## src/rtl/dsp_pkg.sv

```systemverilog
// Shared defaults and sizing helpers for the DSP issue/return controller.
package dsp_pkg;

  localparam int A_W_DEF       = 18;
  localparam int C_W_DEF       = 48;
  localparam int DSP_LAT_DEF   = 4;
  localparam int RES_DEPTH_DEF = 8;

  // Width needed to hold every value from 0 to depth inclusive.
  function automatic int cnt_w(input int depth);
    return $clog2(depth + 1);
  endfunction

endpackage

```

## src/rtl/dsp_result_fifo.sv

```systemverilog
// First-word fall-through result FIFO; depth need not be a power of two.
module dsp_result_fifo
  import dsp_pkg::*;
#(
  parameter int WIDTH = C_W_DEF,
  parameter int DEPTH = RES_DEPTH_DEF
) (
  input  logic                      clk,
  input  logic                      rst_n,
  input  logic                      push,
  input  logic [WIDTH-1:0]          din,
  input  logic                      pop,
  output logic [WIDTH-1:0]          dout,
  output logic                      full,
  output logic                      empty,
  output logic [cnt_w(DEPTH)-1:0]   count
);

  localparam int PTR_W = (DEPTH > 1) ? $clog2(DEPTH) : 1;
  localparam int CNT_W = cnt_w(DEPTH);

  logic [WIDTH-1:0] mem_q [DEPTH];
  logic [PTR_W-1:0] wr_ptr_q, wr_ptr_d;
  logic [PTR_W-1:0] rd_ptr_q, rd_ptr_d;
  logic [CNT_W-1:0] count_q, count_d;
  logic             push_ok, pop_ok;

  function automatic logic [PTR_W-1:0] next_ptr(input logic [PTR_W-1:0] ptr);
    if (ptr == PTR_W'(DEPTH - 1)) return '0;
    return ptr + 1'b1;
  endfunction

  assign empty = (count_q == '0);
  assign full  = (count_q == CNT_W'(DEPTH));
  assign count = count_q;
  assign dout  = empty ? '0 : mem_q[rd_ptr_q];

  // A push into a full FIFO is legal only when the head leaves on the same edge.
  assign pop_ok  = pop & ~empty;
  assign push_ok = push & (~full | pop_ok);

  always_comb begin
    wr_ptr_d = wr_ptr_q;
    rd_ptr_d = rd_ptr_q;
    count_d  = count_q;
    if (push_ok) wr_ptr_d = next_ptr(wr_ptr_q);
    if (pop_ok)  rd_ptr_d = next_ptr(rd_ptr_q);
    case ({push_ok, pop_ok})
      2'b10:   count_d = count_q + 1'b1;
      2'b01:   count_d = count_q - 1'b1;
      default: count_d = count_q;
    endcase
  end

  always_ff @(posedge clk or negedge rst_n) begin
    if (!rst_n) begin
      wr_ptr_q <= '0;
      rd_ptr_q <= '0;
      count_q  <= '0;
    end else begin
      wr_ptr_q <= wr_ptr_d;
      rd_ptr_q <= rd_ptr_d;
      count_q  <= count_d;
    end
  end

  always_ff @(posedge clk) begin
    if (push_ok) mem_q[wr_ptr_q] <= din;
  end

endmodule

```

## src/rtl/dsp_issue_ctrl.sv

```systemverilog
// Issues operand sets to the DSP slice, tracks their latency with a tag pipe
// and returns results in issue order under credit-based flow control.
module dsp_issue_ctrl
  import dsp_pkg::*;
#(
  parameter int A_W       = A_W_DEF,
  parameter int C_W       = C_W_DEF,
  parameter int DSP_LAT   = DSP_LAT_DEF,
  parameter int RES_DEPTH = RES_DEPTH_DEF
) (
  input  logic                          clk,
  input  logic                          rst_n,
  input  logic                          in_valid,
  output logic                          in_ready,
  input  logic [A_W-1:0]                in_a,
  input  logic [A_W-1:0]                in_b,
  input  logic [C_W-1:0]                in_c,
  input  logic [A_W-1:0]                in_d,
  output logic [A_W-1:0]                dsp_a,
  output logic [A_W-1:0]                dsp_b,
  output logic [C_W-1:0]                dsp_c,
  output logic [A_W-1:0]                dsp_d,
  input  logic [C_W-1:0]                dsp_p,
  output logic                          out_valid,
  input  logic                          out_ready,
  output logic [C_W-1:0]                out_p,
  output logic [cnt_w(RES_DEPTH)-1:0]   inflight,
  output logic                          busy
);

  localparam int CNT_W = cnt_w(RES_DEPTH);

  logic [A_W-1:0]     dsp_a_q, dsp_b_q, dsp_d_q;
  logic [C_W-1:0]     dsp_c_q;
  logic [DSP_LAT-1:0] tag_q, tag_d;
  logic [CNT_W-1:0]   inflight_q, inflight_d;
  logic               issue, pop;
  logic               fifo_push, fifo_full, fifo_empty;
  logic [CNT_W-1:0]   fifo_count;

  // Credits cover both the tag pipe and the FIFO, so a maturing op always has a slot.
  assign in_ready = (inflight_q < CNT_W'(RES_DEPTH));
  assign issue    = in_valid & in_ready;
  assign pop      = out_valid & out_ready;
  assign inflight = inflight_q;
  assign busy     = (inflight_q != '0);

  assign dsp_a = dsp_a_q;
  assign dsp_b = dsp_b_q;
  assign dsp_c = dsp_c_q;
  assign dsp_d = dsp_d_q;

  generate
    if (DSP_LAT == 1) begin : g_tag_single
      assign tag_d = issue;
    end else begin : g_tag_shift
      assign tag_d = {tag_q[DSP_LAT-2:0], issue};
    end
  endgenerate

  assign fifo_push = tag_q[DSP_LAT-1];

  always_comb begin
    inflight_d = inflight_q;
    case ({issue, pop})
      2'b10:   inflight_d = inflight_q + 1'b1;
      2'b01:   inflight_d = inflight_q - 1'b1;
      default: inflight_d = inflight_q;
    endcase
  end

  always_ff @(posedge clk or negedge rst_n) begin
    if (!rst_n) begin
      tag_q      <= '0;
      inflight_q <= '0;
    end else begin
      tag_q      <= tag_d;
      inflight_q <= inflight_d;
    end
  end

  // Operand registers hold between issues so the DSP sees stable inputs.
  always_ff @(posedge clk or negedge rst_n) begin
    if (!rst_n) begin
      dsp_a_q <= '0;
      dsp_b_q <= '0;
      dsp_c_q <= '0;
      dsp_d_q <= '0;
    end else if (issue) begin
      dsp_a_q <= in_a;
      dsp_b_q <= in_b;
      dsp_c_q <= in_c;
      dsp_d_q <= in_d;
    end
  end

  dsp_result_fifo #(
    .WIDTH (C_W),
    .DEPTH (RES_DEPTH)
  ) u_fifo (
    .clk   (clk),
    .rst_n (rst_n),
    .push  (fifo_push),
    .din   (dsp_p),
    .pop   (pop),
    .dout  (out_p),
    .full  (fifo_full),
    .empty (fifo_empty),
    .count (fifo_count)
  );

  assign out_valid = ~fifo_empty;

  a_no_overflow: assert property (@(posedge clk) disable iff (!rst_n)
    !(fifo_push && fifo_full && !pop));
  a_count_le_credit: assert property (@(posedge clk) disable iff (!rst_n)
    fifo_count <= inflight_q);

endmodule

```

## config.mk

```make
export PLATFORM = asap7
export DESIGN_NAME = dsp_issue_ctrl
export DESIGN_NICKNAME = d
export VERILOG_FILES = /design/src/rtl/dsp_pkg.sv /design/src/rtl/dsp_result_fifo.sv /design/src/rtl/dsp_issue_ctrl.sv
export SDC_FILE = /design/constraint.sdc
export NUM_CORES = 1
export LEC_CHECK = 0
export ABC_CLOCK_PERIOD_IN_PS = 545
export BUFFER_PORTS_ARGS = -buffer_cell BUFx4_ASAP7_75t_R
export CAP_MARGIN = 20
export CELL_PAD_IN_SITES_DETAIL_PLACEMENT = 0
export CELL_PAD_IN_SITES_GLOBAL_PLACEMENT = 1
export CORE_AREA = 0.5 0.5 30.3 30.5
export CORNER = TC
export DETAILED_ROUTE_END_ITERATION = 7
export DIE_AREA = 0 0 30.8 31
export GPL_TIMING_DRIVEN = 0
export PLACE_DENSITY_LB_ADDON = 0.1
export SKIP_CTS_REPAIR_TIMING = 1
export SYNTH_ARGS = -nofsm -noshare
export SYNTH_HDL_FRONTEND = slang
export SYNTH_HIERARCHICAL = 1
export SYNTH_MINIMUM_KEEP_SIZE = 0
export SYNTH_SLANG_ARGS = --single-unit
```

## constraint.sdc

```tcl
# times in ps, capacitances in fF
create_clock -name clk -period 545 [get_ports clk]
set_input_delay 81.75 -clock clk [delete_from_list [all_inputs] [get_ports clk]]
set_output_delay 81.75 -clock clk [all_outputs]
set_load 10 [all_outputs]
```

# Word-level counts from Yosys, hierarchy flattened
# Memory sizes are Yosys's and may differ from the RTL's.
# Cells that the tools add are included.
totals:
  register_bits: 120
  latch_bits: 0
  mem_bits_rw: 384
  mem_bits_ro: 0
  in_bits: 154
  wordCells: 48
  memories: 1
memory_table:
  columns: ["name", "words", "width", "rd", "rd_ports_with_merged_regs", "wr", "line_no", "rtl"]
  rows:
  - ["u_fifo.mem_q", 8, 48, 1, 0, 1, "dsp_result_fifo.sv:22", "logic [WIDTH-1:0] mem_q [DEPTH];"]
classes:
  addsub: 6
  n_mul: 0
  n_div: 0
  n_lt_le_gt_ge: 1
  n_eq_ne: 7
  shifts: 0
  muxes: 13
  bitwise_logic: 7
  n_reduce_logical: 4
op_table:
  columns: ["op", "count"]
  rows:
  - ["48-bit two-way mux", 1]
  - ["4-bit case mux with 2 select lines", 2]
  - ["3-bit two-way mux", 4]
  - ["4-bit by 1-bit adder with 4-bit output (second input constant)", 2]
  - ["4-bit by 1-bit subtractor with 4-bit output (second input constant)", 2]
  - ["3-bit by 1-bit adder with 3-bit output (second input constant)", 2]
  - ["3-bit == test (second input constant)", 2]
  - ["1-bit two-way mux", 6]
  - ["1-bit AND", 4]
  - ["2-bit by 1-bit == test with 1-bit output (second input constant)", 2]
  - ["2-bit == test (second input constant)", 2]
  - ["4-bit == test (second input constant)", 1]
  - ["4-bit logical NOT", 1]
  - ["4-bit less-than comparator (second input constant)", 1]
  - ["2-bit nonzero test", 2]
  - ["4-bit nonzero test", 1]
  - ["1-bit NOT", 2]
  - ["1-bit OR", 1]

# Logic depth before layout (Yosys ltp)
# Gate-level depths: netlist of run 1.
depth:
  ltp_word: 8
  mapped_depth: 13
  ltp_nobuf: 11

# By module
# The synthesis of run 1 kept the hierarchy.
by_module_without_submodules:
  columns: ["mod", "n_inst", "cells_per_inst", "area_each_um2", "seq_area_each_um2"]
  rows:
  - ["dsp_result_fifo", 1, 2109, 282.750, 115.765]
  - ["dsp_issue_ctrl", 1, 481, 69.313, 41.699]

# Worst setup path after synthesis of run 1
# No wires, ideal clock.
synth_path:
  kind: "reg-to-reg"
  startpoint: "register u_fifo.count_q[0], in the netlist u_fifo/count[0]"
  endpoint: "register u_fifo.count_q[1], in the netlist u_fifo/count[1]"
  setup_time_ps: 19.1
  arrival_ps: 476.0
  t_required_ps: 525.9
  setup_slack_ps: 49.9
  path_stages_with_launch: 13
  n_path_buf: 2
  period_less_slack_ps: 495.1
  path_cell_list: "DFFASRHQNx1 -> AND3x1 -> NAND2x1 -> INVx2 -> INVx1 -> AND2x2 -> BUFx2 -> OA211x2 -> BUFx3 -> FAx1 -> AND4x1 -> AOI211x1 -> OA31x2"
synth_between:
  elab_chain_cells: 8
  word_cells_on_any_way: 14
synth_lines:
  columns: ["item", "line_no", "rtl"]
  rows:
  - ["start: declaration", "dsp_result_fifo.sv:25", "logic [CNT_W-1:0] count_q, count_d;"]
  - ["start signal: assignment", "dsp_result_fifo.sv:63", "count_q <= count_d;"]
  - ["4-bit logical NOT (*)", "dsp_result_fifo.sv:33", "assign empty = (count_q == '0);"]
  - ["net fifo_empty", "dsp_issue_ctrl.sv:38", "logic fifo_push, fifo_full, fifo_empty;"]
  - ["1-bit NOT (*)", "dsp_issue_ctrl.sv:112", "assign out_valid = ~fifo_empty;"]
  - ["net out_valid", "dsp_issue_ctrl.sv:24", "output logic out_valid,"]
  - ["1-bit AND (*)", "dsp_issue_ctrl.sv:44", "assign pop = out_valid & out_ready;"]
  - ["net pop", "dsp_issue_ctrl.sv:37", "logic issue, pop;"]
  - ["1-bit AND (*)", "dsp_result_fifo.sv:39", "assign pop_ok = pop & ~empty;"]
  - ["1-bit OR", "dsp_result_fifo.sv:40", "assign push_ok = push & (~full | pop_ok);"]
  - ["1-bit AND", "dsp_result_fifo.sv:40", null]
  - ["2-bit by 1-bit == test with 1-bit output / 2-bit == test (equally long branches)", "dsp_result_fifo.sv:48", "case ({push_ok, pop_ok})"]
  - ["4-bit case mux with 2 select lines / 2-bit nonzero test (equally long branches)", null, null]
# Mark *: on every way through the listed nets, which the timed path passes. The rest lies on a longest branch.
# A chain may end at the register's enable or synchronous reset.

# Worst setup path after layout of run 1
layout_path:
  startpoint: "register u_fifo.count_q[2], in the netlist u_fifo/count[2]"
  endpoint: "output port out_p[27]"
layout_between:
  elab_chain_cells: 2
layout_lines:
  columns: ["item", "line_no", "rtl"]
  rows:
  - ["4-bit logical NOT", "dsp_result_fifo.sv:33", null]
  - ["48-bit two-way mux", "dsp_result_fifo.sv:36", "assign dout = empty ? '0 : mem_q[rd_ptr_q];"]
  - ["end: declaration", "dsp_issue_ctrl.sv:26", "output logic [C_W-1:0] out_p,"]
# Every way passes these cells.

==> out/metrics.json, run 1 <==
{
  "status": {"value": "finished clean"},
  "multi_input_comb_area": {"value": 160, "unit": "um^2"},
  "die-area": {"value": 955, "unit": "um^2"},
  "power.leakage": {"value": 0.460, "unit": "uW"},
  "timing.max_slew.rel_slack": {"value": 63.3, "unit": "%"},
  "rsz0062_at_grt": {"value": "no"},
  "dpl.hpwl": {"value": 7.01, "unit": "mm"},
  "fin_crit_sh": {"value": 95.6, "unit": "%"},
  "synth.ff_latch_count": {"value": 504},
  "crit_path_cell_trace": {"value": "AND3x1 -> NAND2x1 -> BUFx2 -> BUFx2 -> AND3x1 -> BUFx4"},
  "worst_slack": {"value": 24.2, "unit": "ps"},
  "cp_arrival": {"value": 439, "unit": "ps"},
  "globalRoute.totalOverflow": {"value": 0},
  "post_synth.cell_area_avg": {"value": 0.136, "unit": "um^2"},
  "detail_route.iter0.violations": {"value": 479},
  "post-route-min-period": {"value": 521, "unit": "ps"},
  "groute.usage.overall": {"value": 11.7, "unit": "%"},
  "ys_types": {"value": 39},
  "post-layout-total-power": {"value": 1890, "unit": "uW"},
  "critical_path.endpoint_type": {"value": "output port"},
  "synth.cell_area": {"value": 352, "unit": "um^2"},
  "post_route_cells_drive_above_1_share": {"value": 35.8, "unit": "%"},
  "insertion_delay_of_the_later_clocked_pin_in_the_worst_skew_pair": {"value": 106, "unit": "ps"},
  "reg_to_reg_critical_path_startpoint": {"value": "u_fifo/count[0]$_DFFE_PN0P_"},
  "path_clk_slew": {"value": 17, "unit": "ps"},
  "power_per_cell_area": {"value": 4610, "unit": "mW/mm^2"},
  "cell_type_of_the_slowest_stage_on_the_worst_timing_path": {"value": "DFFASRHQNx1_ASAP7_75t_R"},
  "net_switching_share_of_the_total_power": {"value": 23.2, "unit": "%"},
  "asyncSetResetFlopFracSynth": {"value": 23.8, "unit": "%"},
  "flow.area_growth_from_synthesis": {"value": 16.6, "unit": "%"},
  "post_synth_xor_area_fraction": {"value": 0.414, "unit": "%"},
  "stdcell_area": {"value": 410, "unit": "um^2"},
  "synthesis.instances": {"value": 2590},
  "fillers": {"value": 4430},
  "drt-vias-per-instance": {"value": 7.62},
  "synth-compound-area-share": {"value": 32.5, "unit": "%"},
  "rows": {"value": 110},
  "synth-seq-area-share": {"value": 44.7, "unit": "%"},
  "net_total_in_the_final_layout": {"value": 3210},
  "critPathKind": {"value": "flop to output port"},
  "totalWireLength": {"value": 9.56, "unit": "mm"},
  "core": {"value": 884, "unit": "um^2"},
  "global_route_wire_length_before_repair": {"value": 14.0, "unit": "mm"},
  "clockBufferDepth": {"value": 3},
  "post-route-drc-count": {"value": 0},
  "power.net_switching": {"value": 439, "unit": "uW"},
  "setup_total_negative_slack": {"value": 0, "unit": "ps"},
  "cts_tree": {"value": "built"},
  "maxClockFrequency": {"value": 1920, "unit": "MHz"},
  "drt_pre_antenna_iters": {"value": 4},
  "detailed_route_via_count": {"value": 25500},
  "maxCapViolCount": {"value": 0},
  "startpoint_kind_of_the_worst_setup_timing_path": {"value": "flop"},
  "power.combinational.fraction": {"value": 3.4, "unit": "%"},
  "dominant_combinational_cell_family_by_area_after_synthesis": {"value": "compound AO/OA/AOI/OAI gates"},
  "start_point_of_the_critical_path": {"value": "u_fifo/count[2]$_DFFE_PN0P_"},
  "tightestPinTransition": {"value": 118, "unit": "ps"},
  "ir_drop": {"value": 2.86, "unit": "mV"},
  "ff_latch_area": {"value": 157, "unit": "um^2"},
  "synth_top_flop_cell": {"value": "DFFHQNx1_ASAP7_75t_R"},
  "path_buf_inv": {"value": 3},
  "slew_viol_final": {"value": 0},
  "seqPwrFrac": {"value": 51.7, "unit": "%"},
  "starting_density_of_the_core": {"value": 39.8, "unit": "%"},
  "hold_path_class": {"value": "primary input to asynchronous set/reset pin"},
  "floorplan.die.width": {"value": 30.8, "unit": "um"},
  "clockRootBuffer": {"value": "BUFx8_ASAP7_75t_R"},
  "synthSimpleGateAreaFrac": {"value": 12.2, "unit": "%"},
  "routedWlPerCell": {"value": 2.85, "unit": "um"},
  "grt_max_degree": {"value": 121},
  "synth_adder_area_share": {"value": 0.116, "unit": "%"},
  "io_buffer_count": {"value": 309},
  "die_height": {"value": 31, "unit": "um"},
  "gp_congestion": {"value": 0.575},
  "critPathMaxStageDelay": {"value": 84, "unit": "ps"},
  "top_level_ports": {"value": 311},
  "utilization": {"value": 46.4, "unit": "%"},
  "first_global_vias": {"value": 23700},
  "diode_count": {"value": 0},
  "cts_inserted_buffers": {"value": 30},
  "clock-skew-final": {"value": 12.9, "unit": "ps"},
  "internal-power": {"value": 1450, "unit": "uW"},
  "drt.antenna.violating_nets": {"value": 0},
  "cts_max_level": {"value": 1},
  "timing.final.setup_violations": {"value": 0},
  "clkSinkCount": {"value": 504},
  "synthesis.yosys.warnings": {"value": 33},
  "critical_path.max_fanout": {"value": 10},
  "post-place-ws": {"value": 48.5, "unit": "ps"},
  "path_delay_family": {"value": "buffers and inverters"},
  "pwr-share-clk": {"value": 44.8, "unit": "%"},
  "placed_cell_area": {"value": 397, "unit": "um^2"},
  "timing_hold_violations_final": {"value": 0},
  "worst-endpoint-required": {"value": 463, "unit": "ps"}
}
==> cells in the final DEF, fill, tap and decap left out, types with 3 or more instances in the layout <==
cell type	netlist	layout
AND2x2_ASAP7_75t_R	110	110
AND3x1_ASAP7_75t_R	200	200
AND4x1_ASAP7_75t_R	9	9
AO21x1_ASAP7_75t_R	323	323
AO21x2_ASAP7_75t_R	260	260
AOI21x1_ASAP7_75t_R	337	337
AOI22x1_ASAP7_75t_R	48	48
BUFx12f_ASAP7_75t_R	23	23
BUFx16f_ASAP7_75t_R	0	27
BUFx2_ASAP7_75t_R	148	152
BUFx24_ASAP7_75t_R	0	4
BUFx3_ASAP7_75t_R	46	47
BUFx4_ASAP7_75t_R	0	310
BUFx4f_ASAP7_75t_R	6	11
BUFx6f_ASAP7_75t_R	10	10
BUFx8_ASAP7_75t_R	0	3
DFFASRHQNx1_ASAP7_75t_R	120	120
DFFHQNx1_ASAP7_75t_R	384	384
INVx1_ASAP7_75t_R	269	270
INVx3_ASAP7_75t_R	1	7
NAND2x1_ASAP7_75t_R	102	102
OA211x2_ASAP7_75t_R	99	99
OA21x2_ASAP7_75t_R	8	8
OR2x2_ASAP7_75t_R	6	6
OR3x1_ASAP7_75t_R	49	49
TIEHIx1_ASAP7_75t_R	2	120
XNOR2x2_ASAP7_75t_R	6	6
==> layout make-up <==
cell class,instances,area share [%]
Tie cell,120,1.28
Buffer,233,5.61
Sequential cell,504,38.4
Multi-Input combinational cell,1579,38.9
Inverter,272,2.92
Clock inverter,10,0.302
Tap cell,276,1.96
Timing Repair Buffer,314,7.95
Clock buffer,42,2.75
==> synthesized netlist by cell type (8+ instances only) <==
| master | instances | area [um^2] |
|---|---|---|
| AND2x2_ASAP7_75t_R | 110 | 9.62 |
| AND3x1_ASAP7_75t_R | 200 | 17.5 |
| AND4x1_ASAP7_75t_R | 9 | 0.919 |
| AO21x1_ASAP7_75t_R | 323 | 28.3 |
| AO21x2_ASAP7_75t_R | 260 | 26.5 |
| AOI21x1_ASAP7_75t_R | 337 | 39.3 |
| AOI22x1_ASAP7_75t_R | 48 | 7.00 |
| BUFx12f_ASAP7_75t_R | 23 | 6.04 |
| BUFx2_ASAP7_75t_R | 148 | 10.8 |
| BUFx3_ASAP7_75t_R | 46 | 4.02 |
| BUFx6f_ASAP7_75t_R | 10 | 1.46 |
| DFFASRHQNx1_ASAP7_75t_R | 120 | 45.5 |
| DFFHQNx1_ASAP7_75t_R | 384 | 112 |
| INVx1_ASAP7_75t_R | 269 | 11.8 |
| NAND2x1_ASAP7_75t_R | 102 | 8.92 |
| OA211x2_ASAP7_75t_R | 99 | 11.5 |
| OA21x2_ASAP7_75t_R | 8 | 0.816 |
| OR3x1_ASAP7_75t_R | 49 | 4.29 |
==> power groups by stage <==
stage,registers (uW),logic (uW),clock network (uW)
2_1_floorplan,1010,12.1,0
3_3_place_gp,1010,62.3,0
3_5_place_dp,1010,62.5,0
4_1_cts,979,62.6,856
6_report,978,64.9,847
5_1_grt,975,68.5,887
==> metal layers <==
metal	vias to the layer above	wire length, um	track usage [%]
M6	0	0	0
M5	0	200	1.60
M2	14300	3780	27.2
M1	9594	-	-
M4	173	1030	4.61
M7	-	0	0
M3	1473	4550	23.8
==> worst paths after layout <==
check | cells after the start | end | slack (ps)
worst max register to register | 12 | u_fifo/count[1]$_DFFE_PN0P_ | 39
min in group clk | 2 | u_fifo/mem_q[4][8]$_DFFE_PP_ | 12
worst min-delay path | 3 | dsp_c[5]$_DFFE_PN0P_ | 11
worst min register to register | 1 | tag_q[1]$_DFF_PN0_ | 41
worst max-delay path | 6 | out_p[27] | 24
max in group asynchronous | 4 | dsp_b[5]$_DFFE_PN0P_ | 449
==> registers in the layout, summed over array words and instances, names as in the netlist, 4 cells and up <==
register      cells
inflight          4
dsp_d            18
dsp_c            48
tag_q             4
u_fifo/count      4
dsp_a            18
dsp_b            18
u_fifo/mem_q    384
==> worst min-delay path: stages <==
cell,delay [ps]
BUFx2_ASAP7_75t_R,13
BUFx4_ASAP7_75t_R,25
BUFx24_ASAP7_75t_R,28
==> metrics by stage <==
stage | std cells | hold WS [ps]
2_1_floorplan | 2708 | 46.6
3_5_place_dp | 3293 | 47.3
3_3_place_gp | 3293 | 47.4
5_1_grt | 3350 | 4.30
6_report | 3350 | 10.7
4_1_cts | 3345 | 4.77
==> cells by family after synthesis <==
group,after synthesis
AO/OA/AOI/OAI,1082
buffers and inverters,505
flip-flops,504
AND/OR/NAND/NOR,486
XOR/XNOR,9
adder cells (fa/ha/maj),2
other,2
Note: power is estimated with default switching activity, not from simulation.
==> run 2, diff against run 1 <==
--- a/config.mk
+++ b/config.mk
@@ -5,7 +5,7 @@
 export SDC_FILE = /design/constraint.sdc
 export NUM_CORES = 1
 export LEC_CHECK = 0
-export ABC_CLOCK_PERIOD_IN_PS = 545
+export ABC_CLOCK_PERIOD_IN_PS = 510
 export BUFFER_PORTS_ARGS = -buffer_cell BUFx4_ASAP7_75t_R
 export CAP_MARGIN = 20
 export CELL_PAD_IN_SITES_DETAIL_PLACEMENT = 0
==> constraint.sdc (replaced) <==
# times in ps, capacitances in fF
create_clock -name clk -period 510 [get_ports clk]
set_input_delay 76.5 -clock clk [delete_from_list [all_inputs] [get_ports clk]]
set_output_delay 76.5 -clock clk [all_outputs]
set_load 10 [all_outputs]
==> run 2 against run 1 <==
  * Count of clock-buffer cells in the layout unchanged
  * Via count hardly changed
  * Clock skew fell by 0.15 ps
  * Wire length is essentially flat
  * Clock power is 7.0% higher
  * Core utilization rose by 0.13 points
  * Total power is 6.9% higher
  * Cell count is 0.30% higher
  * Sequential power up 7%
  * Final area increased by 0.29%
  * Die area stayed put
==> out/metrics.json, run 2 (synthesized netlist as in run 1, its figures left out) <==
{
  "power.combinational.fraction": {"value": 3.5, "unit": "%"},
  "fin_crit_sh": {"value": 96.9, "unit": "%"},
  "ir_drop": {"value": 3.05, "unit": "mV"},
  "cell_type_of_the_slowest_stage_on_the_worst_timing_path": {"value": "DFFASRHQNx1_ASAP7_75t_R"},
  "worst-r2r-cell-count": {"value": 13},
  "fillers": {"value": 4426},
  "core": {"value": 884, "unit": "um^2"},
  "seqPwrFrac": {"value": 51.7, "unit": "%"},
  "power.leakage": {"value": 0.463, "unit": "uW"},
  "dpl.hpwl": {"value": 7.01, "unit": "mm"},
  "routedWlPerCell": {"value": 2.85, "unit": "um"},
  "regMostFlops": {"value": "u_fifo/mem_q"},
  "setup_total_negative_slack": {"value": 0, "unit": "ps"},
  "pwr-share-clk": {"value": 44.8, "unit": "%"},
  "cts_inserted_buffers": {"value": 30},
  "layout_commonest_cell": {"value": "DFFHQNx1_ASAP7_75t_R"},
  "path_clk_slew": {"value": 17, "unit": "ps"},
  "timing.critical_path.mode_cell": {"value": "BUFx3_ASAP7_75t_R"},
  "internal-power": {"value": 1550, "unit": "uW"},
  "critical_path.max_fanout": {"value": 10},
  "hold_path_class": {"value": "primary input to asynchronous set/reset pin"},
  "critPathMaxStageDelay": {"value": 65, "unit": "ps"},
  "insertion_delay_of_the_later_clocked_pin_in_the_worst_skew_pair": {"value": 107, "unit": "ps"},
  "net_switching_share_of_the_total_power": {"value": 23.2, "unit": "%"},
  "path_delay_family": {"value": "buffers and inverters"},
  "first_global_vias": {"value": 23700},
  "gp_congestion": {"value": 0.575},
  "globalRoute.totalOverflow": {"value": 0},
  "die-area": {"value": 955, "unit": "um^2"},
  "stages_on_the_worst_setup_path": {"value": 7},
  "post-route-min-period": {"value": 494, "unit": "ps"},
  "tightestPinTransition": {"value": 117, "unit": "ps"},
  "slew_viol_final": {"value": 0},
  "totalWireLength": {"value": 9.56, "unit": "mm"},
  "drt-vias-per-instance": {"value": 7.59},
  "final.hold.worst_slack": {"value": 5.15, "unit": "ps"},
  "timing_hold_violations_final": {"value": 0},
  "final_cell_mix": {"value": "384 x DFFHQNx1_ASAP7_75t_R, 337 x AOI21x1_ASAP7_75t_R, 323 x AO21x1_ASAP7_75t_R, 310 x BUFx4_ASAP7_75t_R, 269 x INVx1_ASAP7_75t_R"},
  "floorplan.die.width": {"value": 30.8, "unit": "um"},
  "groute.usage.overall": {"value": 11.7, "unit": "%"},
  "io_buffer_count": {"value": 309},
  "clockBufferDepth": {"value": 3},
  "worst-endpoint-required": {"value": 434, "unit": "ps"},
  "path_buf_inv": {"value": 4},
  "r2r_end": {"value": "u_fifo/count[1]$_DFFE_PN0P_"},
  "post-layout-total-power": {"value": 2020, "unit": "uW"},
  "diode_count": {"value": 0},
  "clkSinkCount": {"value": 504},
  "start_point_of_the_critical_path": {"value": "u_fifo/rd_ptr_q[0]$_DFFE_PN0P_"},
  "flow.area_growth_from_synthesis": {"value": 16.9, "unit": "%"},
  "net_total_in_the_final_layout": {"value": 3220},
  "setup.reg_to_reg.worst_slack": {"value": 21, "unit": "ps"},
  "detail_route.iter0.violations": {"value": 492},
  "rows": {"value": 110},
  "power_per_cell_area": {"value": 4910, "unit": "mW/mm^2"},
  "critical_path.endpoint_type": {"value": "output port"},
  "drt_pre_antenna_iters": {"value": 4},
  "die_height": {"value": 31, "unit": "um"},
  "clock-skew-final": {"value": 12.8, "unit": "ps"},
  "top_level_ports": {"value": 311},
  "post_route_cells_drive_above_1_share": {"value": 36.1, "unit": "%"},
  "crit_path_cell_trace": {"value": "BUFx3 -> BUFx3 -> BUFx2 -> OA211x2 -> OR3x1 -> AND3x1 -> BUFx4"},
  "drt.antenna.violating_nets": {"value": 0},
  "global_route_wire_length_before_repair": {"value": 14.0, "unit": "mm"},
  "cp_arrival": {"value": 418, "unit": "ps"},
  "power.net_switching": {"value": 469, "unit": "uW"},
  "critPathKind": {"value": "flop to output port"},
  "detailed_route_via_count": {"value": 25500},
  "startpoint_kind_of_the_worst_setup_timing_path": {"value": "flop"},
  "worstSetupEndpoint": {"value": "out_p[44]"},
  "maxCapViolCount": {"value": 0},
  "post-route-drc-count": {"value": 0},
  "timing.max_slew.rel_slack": {"value": 63.4, "unit": "%"},
  "clockRootBuffer": {"value": "BUFx8_ASAP7_75t_R"},
  "reg_to_reg_critical_path_startpoint": {"value": "u_fifo/count[1]$_DFFE_PN0P_"},
  "starting_density_of_the_core": {"value": 39.8, "unit": "%"},
  "grt_max_degree": {"value": 121},
  "cts_max_level": {"value": 1},
  "maxClockFrequency": {"value": 2020, "unit": "MHz"},
  "largest_register_ffs": {"value": 384},
  "cts_tree": {"value": "built"},
  "status": {"value": "finished clean"},
  "timing.final.setup_violations": {"value": 0}
}
run 2: changes by cell type in the layout (fill, tap and decap cells not counted), sizes merged:
cell  delta
BUF     +10
run 2: metrics by stage:
stage,util [%],setup slack [ps],instance area [um^2],std cells
after floorplan,-,14.9,357,2708
after global placement,44.9,16.4,397,3293
after detailed placement,44.9,13.5,397,3293
after CTS,46.3,-37.6,409,3345
after global routing,46.6,-0.630,412,3360
final,46.6,15.9,412,3360
run 2: worst min-delay path by stage:
stage / to / slack [ps] / depth (start not counted)
final: dsp_c[5]$_DFFE_PN0P_ / 5 / 3
after global routing: u_fifo/mem_q[4][44]$_DFFE_PP_ / 0.07 / 2
after CTS: dsp_d[2]$_DFFE_PN0P_ / -0.5 / 3
after detailed placement: tag_q[2]$_DFF_PN0_ / 47 / 1
after global placement: tag_q[2]$_DFF_PN0_ / 47 / 1
after floorplan: tag_q[1]$_DFF_PN0_ / 47 / 1
run 2: layout make-up:
| class | instances | area, um^2 | area share [%] |
|---|---|---|---|
| multi-input combinational | 1579 | 160 | 38.8 |
| sequential | 504 | 157 | 38.3 |
| timing repair buffer | 324 | 33.5 | 8.14 |
| buffer | 233 | 23.3 | 5.66 |
| inverter | 272 | 12.0 | 2.92 |
| clock buffer | 42 | 11.3 | 2.75 |
| tap | 276 | 8.05 | 1.96 |
| tie | 120 | 5.25 | 1.28 |
| clock inverter | 10 | 1.24 | 0.301 |
run 2: worst min-delay path, cell delays in order:
cell and delay (ps):
BUFx2_ASAP7_75t_R 13, BUFx4_ASAP7_75t_R 24, BUFx24_ASAP7_75t_R 27
run 2: power groups by stage:
stage          Combinational [uW]  Sequential [uW]  Clock [uW]
6_report                     70.0             1050         906
5_1_grt                      73.9             1040         948
4_1_cts                      66.8             1050         915
3_5_place_dp                 66.8             1080           0
3_3_place_gp                 66.5             1080           0
2_1_floorplan                12.9             1080           0
run 2: per-layer routing:
metal / wire (um) / global-route usage [%] / share of wire, % / vias to the layer above
M7: 0 / 0 / 0 / -
M6: 0 / 0 / 0 / 0
M5: 205 / 1.60 / 2.1 / 0
M4: 1020 / 4.61 / 11 / 186
M3: 4560 / 23.8 / 48 / 1435
M2: 3780 / 27.2 / 40 / 14300
M1: - / - / - / 9614
